File: config.mk
export PLATFORM = ihp-sg13g2
export DESIGN_NAME = uart_rx
export DESIGN_NICKNAME = d
export VERILOG_FILES = /design/src/rtl/uart_rx.sv
export SDC_FILE = /design/constraint.sdc
export NUM_CORES = 1
export LEC_CHECK = 0
export BUFFER_PORTS_ARGS = -buffer_cell sg13g2_buf_2
export CAP_MARGIN = 20
export CORE_UTILIZATION = 55
export DETAILED_ROUTE_END_ITERATION = 10
export PLACE_DENSITY = 0.72
export SLEW_MARGIN = 20
export SYNTH_ARGS = -nofsm -noshare
export SYNTH_HDL_FRONTEND = slang
export SYNTH_SLANG_ARGS = --single-unit
File: constraint.sdc
create_clock -name clk -period 2.5 [get_ports clk]
set_clock_uncertainty 0.05 [all_clocks]
set_input_delay 0.25 -clock clk [delete_from_list [all_inputs] [get_ports clk]]
set_output_delay 0.25 -clock clk [all_outputs]
set_load 0.1 [all_outputs]
File: src/rtl/uart_rx.sv
// 8N1 UART receiver, LSB first; byte out ~2+HALF+9*CPP cycles after the start edge, with a 1-cycle valid pulse.
// No backpressure: the consumer must capture data on valid; data then holds until the next good frame.
module uart_rx #(
  parameter int clock_frequency = 12000000,
  parameter int baud_rate       = 9600
) (
  input  logic       clk,
  input  logic       rst,
  input  logic       rx,
  output logic [7:0] data,
  output logic       valid,
  output logic       frame_err,
  output logic       busy
);

  localparam int CPP  = clock_frequency / baud_rate;
  localparam int HALF = CPP / 2;
  localparam logic [15:0] CPP_M1  = 16'(CPP - 1);
  localparam logic [15:0] HALF_M1 = 16'(HALF - 1);

  typedef enum logic [2:0] {
    IDLE,
    START,
    DATA,
    STOP,
    WAIT_IDLE
  } state_t;

  state_t      state, state_nxt;
  logic        rx_meta, rx_s;
  logic [15:0] cnt, cnt_nxt;
  logic [2:0]  bit_cnt, bit_cnt_nxt;
  logic [7:0]  shreg, shreg_nxt;
  logic [7:0]  data_nxt;
  logic        valid_nxt, frame_err_nxt;
  logic        tick;

  assign tick = (cnt == 16'd0);
  assign busy = (state != IDLE);

  always_ff @(posedge clk) begin
    if (rst) begin
      rx_meta   <= 1'b1;
      rx_s      <= 1'b1;
      state     <= IDLE;
      cnt       <= 16'd0;
      bit_cnt   <= 3'd0;
      shreg     <= 8'd0;
      data      <= 8'd0;
      valid     <= 1'b0;
      frame_err <= 1'b0;
    end else begin
      rx_meta   <= rx;
      rx_s      <= rx_meta;
      state     <= state_nxt;
      cnt       <= cnt_nxt;
      bit_cnt   <= bit_cnt_nxt;
      shreg     <= shreg_nxt;
      data      <= data_nxt;
      valid     <= valid_nxt;
      frame_err <= frame_err_nxt;
    end
  end

  always_comb begin
    state_nxt     = state;
    cnt_nxt       = cnt - 16'd1;
    bit_cnt_nxt   = bit_cnt;
    shreg_nxt     = shreg;
    data_nxt      = data;
    valid_nxt     = 1'b0;
    frame_err_nxt = 1'b0;
    case (state)
      IDLE: begin
        if (!rx_s) begin
          cnt_nxt   = HALF_M1;
          state_nxt = START;
        end
      end
      START: begin
        // Mid start bit: a line that has gone high again was only a glitch
        if (tick) begin
          if (!rx_s) begin
            cnt_nxt     = CPP_M1;
            bit_cnt_nxt = 3'd0;
            state_nxt   = DATA;
          end else begin
            state_nxt = IDLE;
          end
        end
      end
      DATA: begin
        if (tick) begin
          shreg_nxt = {rx_s, shreg[7:1]};
          cnt_nxt   = CPP_M1;
          if (bit_cnt == 3'd7) state_nxt = STOP;
          else bit_cnt_nxt = bit_cnt + 3'd1;
        end
      end
      STOP: begin
        if (tick) begin
          if (rx_s) begin
            data_nxt  = shreg;
            valid_nxt = 1'b1;
            state_nxt = IDLE;
          end else begin
            frame_err_nxt = 1'b1;
            state_nxt     = WAIT_IDLE;
          end
        end
      end
      WAIT_IDLE: begin
        // Hold off until the line is released so a break cannot retrigger
        if (rx_s) state_nxt = IDLE;
      end
      default: state_nxt = IDLE;
    endcase
  end

endmodule

==> flow_metrics.env, run 1 <==
export IMPL_path_delay_family="simple AND/OR/NAND/NOR gates"
export IMPL_first_global_vias=1687
export IMPL_critPathKind="flop to flop"
export IMPL_dpl_worst_slack_ns=0.813
export IMPL_cts_sinks=42
export IMPL_die_h_um=118
export IMPL_ir_worst_vdd_mv=3.32
export IMPL_final_common_cell="nand2_1"
export IMPL_hp_start="rx"
export IMPL_cts_tree="done"
export IMPL_wl_per_cell_um=18.7
export IMPL_arrival_ns=1.77
export IMPL_drt_pass1_iter_count=4
export IMPL_die_w_um=118
export IMPL_slew_headroom_pct=82.2
export IMPL_clock_path_buffers=2
export IMPL_critPathCaptureType="flop"
export IMPL_finalSetupViolCount=0
export IMPL_setup_ws_ns=0.765
export IMPL_placed_cells=281
export IMPL_grt_pass1_wl_um=9400
export IMPL_antenna_found_initial=0
export IMPL_wl_um=5530
export IMPL_synth_warnings=1
export IMPL_r2r_worst_path_cells=6
export IMPL_avgSynthCellArea_um2=16.5
export IMPL_layout_cells_non_filler=296
export IMPL_drc=0
export IMPL_cts_buffers=9
export IMPL_path_cells="nor4_2 -> and4_1 -> buf_1 -> and4_1 -> nand2_1 -> a21oi_1"
export IMPL_worstSkewPairLatency_ns=0.22
export IMPL_slew_viol_final=0
export IMPL_coreArea_um2=6590
export IMPL_cp_depth=6
export IMPL_cp_max_fo=8
export IMPL_fin_crit_ns=1.73
export IMPL_cp_start_kind="flop"
export IMPL_reg2reg_slack_ns=0.77
export IMPL_crit_buf_inv=1
export IMPL_final_hold_violation_count=0
export IMPL_postCtsHoldBufs=0
export IMPL_start_util_pct=57.9
export IMPL_multi_input_area_um2=1590
export IMPL_fmax_ghz=0.577
export IMPL_finalCoreUtilization_pct=65.8
export IMPL_drtIter0Drc=61
export IMPL_postRouteAntennaNets=0
export IMPL_drv_fanout=0
export IMPL_cts_resized=0
export IMPL_wl_metal4_um=135
export IMPL_synth_flop_cell="dfrbpq_1"
export IMPL_synthToLayoutAreaGrowth_pct=13.6
export IMPL_whs_endpoint="rx_meta"
export IMPL_netlist_area_um2=3820
export IMPL_portBuffers=13
export IMPL_fin_total_pwr_mw=1.59
export IMPL_place_hpwl_um=4080
export IMPL_rows=21
export IMPL_crit_top_cell="and4_1"
export IMPL_yosysSeqAreaShare_pct=53.9
export IMPL_synth_seq_cells=42
export IMPL_syn_inst=232
export IMPL_slowest_delay_ns=0.31
export IMPL_drt_vias_per_instance=5.64
export IMPL_clk_pin_slew_ns=0.04
export IMPL_rr_startpoint="cnt[0]"
export IMPL_nFillCells=342
export IMPL_status="finished clean"
export IMPL_register_area_um2=2060
export IMPL_layout_common_cells="nand2_1, dfrbpq_1, tiehi, a21oi_1, o21ai_1"
export IMPL_vias=1668
export IMPL_place_gp_congestion=0.436
export IMPL_hold_path_class="input port to flop"
export IMPL_whs_ns=0.142
export IMPL_diodes=0
export IMPL_io_pins=14
export IMPL_required_ns=2.54
export IMPL_hold_depth=2
export IMPL_cts_root_buffer="buf_4"
export IMPL_drive_gt1_share_pct=7.77
export IMPL_wl_metal3_um=2370
export IMPL_final_area_um2=4340
export IMPL_grt_max_degree=9
export IMPL_grt_ovfl_total=0
export IMPL_die_area_um2=14000
export IMPL_power_density_nw_per_um2=366
export IMPL_crit_path_top_delay_cell="and4_1"
export IMPL_power_static_leakage_nw=157
export IMPL_worstMarginPinSlew_ns=0.445
export IMPL_final_setup_tns_ns=0
export IMPL_rr_endpoint="data[0]"
export IMPL_track_usage_pct=6.01
export IMPL_well_tap_count=0
export IMPL_synth_cell_type_count=30
export IMPL_maxCapViolCount=0
export IMPL_place_area_um2=4170
export IMPL_rsz0062_at_grt="no"
export IMPL_finalNetCount=295
export IMPL_h_tree_depth=3
export IMPL_cts_setup_buffers=0
export IMPL_wirelength_metal2_um=3030
export IMPL_fin_crit_sh_pct=69.4
layer usage:
| layer | up-vias | GRT usage (%) | share of wire, % |
|---|---|---|---|
| Metal1 | 905 | - | - |
| Metal2 | 740 | 16.0 | 55 |
| Metal3 | 23 | 8.94 | 43 |
| Metal4 | 0 | 0 | 2.4 |
| Metal5 | - | 0 | 0 |
Yosys cell counts (2+ instances only):
master    number  area (µm²)
nand3_1        7        63.5
nand2_1       43         312
dfrbpq_1      42        2060
a21o_1         3        38.1
xor2_1         4        58.1
nand3b_1       2        25.4
or4_1          2        29.0
o21ai_1       14         127
or2_1          6        54.4
and4_1         3        43.5
a21oi_1       25         227
a22oi_1        3        32.5
nor2_1        11        79.8
nor3_1        11        99.8
nand2b_1       2        18.1
inv_1          4        21.8
buf_1         11        79.8
buf_2          4        36.3
nand4_1        5        54.4
xnor2_1        6        87.1
nor4_1         3        32.7
or3_1          2        25.4
nor2b_1        8        72.6
and2_1         5        45.4
state kept, by name (all words and copies together) (netlist names):
signal     flops
rx_s           1
frame_err      1
rx_meta        1
valid          1
bit_cnt        3
shreg          8
state          3
data           8
cnt           16
report_power, final:
group          internal [mW]  switching [mW]
combinational          0.112           0.155
clock                  0.139           0.151
sequential             0.994          0.0348
total                   1.25           0.341
cells by family (layout without fill, tap and decap cells):
kind of cell    after synthesis  count (layout)  synth area share (%)
compound gates               46              46                  11.5
xor+xnor                     10              10                  3.80
buf+inv                      20              43                  4.23
flops                        42              42                  53.9
mux                           1               1                 0.475
other cells                   1              42                 0.190
simple gates                112             112                  25.9
worst max path at each step:
stage / start / endpoint / slack (ns)
after floorplan: cnt[0] / bit_cnt[2] / 1.14
final: cnt[0] / data[0] / 0.77
after global placement: cnt[0] / data[1] / 0.85
after global routing: cnt[0] / data[0] / 0.61
after CTS: cnt[0] / data[0] / 0.76
after detailed placement: cnt[0] / data[3] / 0.81
area by class of cell:
class	instances	share of cell area [%]
Timing Repair Buffer	24	4.56
Clock buffer	9	3.01
Multi-Input combinational cell	169	36.7
Sequential cell	42	47.4
Inverter	4	0.502
Tie cell	42	7.03
Clock inverter	6	0.753
(Power assumes the default switching activity.)
==> run 2, diff against run 1 <==
==> constraint.sdc (replaced) <==
create_clock -name clk -period 1.6 [get_ports clk]
set_clock_uncertainty 0.05 [all_clocks]
set_input_delay 0.16 -clock clk [delete_from_list [all_inputs] [get_ports clk]]
set_output_delay 0.16 -clock clk [all_outputs]
set_load 0.1 [all_outputs]
==> run 2 against run 1 <==
Die area unchanged. Clock power up 54%. Sequential power up 56%. Critical path depth unchanged. Register-to-register slack worse by 0.58 ns. Final cell count up 1.7%. Count of clock-buffer cells in the layout unchanged. Routed wire length down 2.8%. Highest routed layer unchanged.
==> flow_metrics.env, run 2 (synthesis results as in run 1) <==
export IMPL_grt_ovfl_total=0
export IMPL_io_pins=14
export IMPL_cp_max_fo=6
export IMPL_die_area_um2=14000
export IMPL_wl_metal4_um=42
export IMPL_crit_path_top_delay_cell="or4_1"
export IMPL_cts_sinks=42
export IMPL_rsz0062_at_grt="no"
export IMPL_cts_tree="done"
export IMPL_finalSetupViolCount=0
export IMPL_setup_ws_ns=0.183
export IMPL_first_global_vias=1687
export IMPL_cp_depth=6
export IMPL_status="finished clean"
export IMPL_top_register="cnt"
export IMPL_worstMarginPinSlew_ns=0.310
export IMPL_arrival_ns=1.47
export IMPL_slowest_delay_ns=0.25
export IMPL_crit_buf_inv=1
export IMPL_final_hold_violation_count=0
export IMPL_coreArea_um2=6590
export IMPL_portBuffers=13
export IMPL_wl_um=5380
export IMPL_synthToLayoutAreaGrowth_pct=14.5
export IMPL_vias=1634
export IMPL_ir_worst_vdd_mv=4.62
export IMPL_fin_crit_ns=1.42
export IMPL_grt_max_degree=9
export IMPL_place_gp_congestion=0.436
export IMPL_cts_resized=0
export IMPL_drive_gt1_share_pct=7.64
export IMPL_start_util_pct=57.9
export IMPL_dr_max_layer_used="Metal4"
export IMPL_place_hpwl_um=4030
export IMPL_whs_ns=0.0406
export IMPL_finalCoreUtilization_pct=66.4
export IMPL_clock_path_buffers=2
export IMPL_path_delay_family="simple AND/OR/NAND/NOR gates"
export IMPL_drtIter0Drc=84
export IMPL_final_common_cell="nand2_1"
export IMPL_dpl_worst_slack_ns=0.215
export IMPL_register_area_um2=2060
export IMPL_cts_buffers=9
export IMPL_postCtsHoldBufs=0
export IMPL_rows=21
export IMPL_h_tree_depth=3
export IMPL_drc=0
export IMPL_path_cells="nor4_2 -> buf_1 -> nand4_1 -> or4_1 -> or3_1 -> a21oi_1"
export IMPL_diodes=0
export IMPL_power_density_nw_per_um2=567
export IMPL_final_setup_tns_ns=0
export IMPL_drt_vias_per_instance=5.43
export IMPL_drv_fanout=0
export IMPL_cts_root_buffer="buf_4"
export IMPL_power_static_leakage_nw=149
export IMPL_well_tap_count=0
export IMPL_wl_metal3_um=2360
export IMPL_reg2reg_slack_ns=0.18
export IMPL_hold_depth=2
export IMPL_critPathKind="flop to flop"
export IMPL_cp_start_kind="flop"
export IMPL_largest_reg_flops=16
export IMPL_nFillCells=367
export IMPL_multi_input_area_um2=1590
export IMPL_required_ns=1.65
export IMPL_layout_common_cells="nand2_1, dfrbpq_1, tiehi, a21oi_1, buf_1"
export IMPL_fin_crit_sh_pct=88.6
export IMPL_r2r_worst_path_cells=6
export IMPL_finalNetCount=300
export IMPL_die_h_um=118
export IMPL_wirelength_metal2_um=2970
export IMPL_drt_pass1_iter_count=4
export IMPL_antenna_found_initial=0
export IMPL_grt_pass1_wl_um=9350
export IMPL_critPathCaptureType="flop"
export IMPL_reg_top3="cnt x16, data x8, shreg x8"
export IMPL_clk_pin_slew_ns=0.04
export IMPL_wl_per_cell_um=17.9
export IMPL_fmax_ghz=0.706
export IMPL_worstSkewPairLatency_ns=0.23
export IMPL_cts_setup_buffers=0
export IMPL_hold_path_class="input port to flop"
export IMPL_die_w_um=118
export IMPL_maxCapViolCount=0
export IMPL_track_usage_pct=5.97
export IMPL_slew_viol_final=0
export IMPL_slew_headroom_pct=87.6
export IMPL_postRouteAntennaNets=0
## run 2: cell count changes in the layout (fill, tap and decap cells not counted), sizes merged
cell and delta:
buf +5
## run 2: worst reg2reg max path: stages, from the launching register on
cell and delay, ns:
dfrbpq_1 0.22, nor4_2 0.18, buf_1 0.17, nand4_1 0.20, or4_1 0.25, or3_1 0.15, a21oi_1 0.07
## run 2: routing by layer
layer / GRT usage (%) / up-vias
Metal1: - / 920
Metal2: 15.9 / 697
Metal3: 8.89 / 17
Metal4: 0 / 0
Metal5: 0 / -
## run 2: power breakdown
group          internal, mW  switching (mW)  total (mW)
logic                 0.180           0.243       0.422
clock network         0.218           0.232       0.449
registers              1.55          0.0557        1.61
total                  1.95           0.530        2.48
## run 2: worst paths after layout
path / from / end
worst max register to register: cnt[0] / cnt[15]
worst max-delay path: cnt[0] / cnt[15]
worst min register to register: rx_meta / rx_s
worst min-delay path: rst / cnt[15]
## run 2: final cells by class
cell class | count | area share (%)
Clock buffer | 9 | 2.99
Clock inverter | 6 | 0.747
Inverter | 4 | 0.498
Multi-Input combinational cell | 169 | 36.4
Sequential cell | 42 | 47.0
Tie cell | 42 | 6.97
Timing Repair Buffer | 29 | 5.35
## run 2: through the flow
step                instances  power, mW  cell area [µm²]
floorplan                 273       1.98             4120
global placement          286       2.03             4210
detailed placement        286       2.04             4210
CTS                       301       2.50             4370
global route              301       2.61             4370
finish                    301       2.48             4370
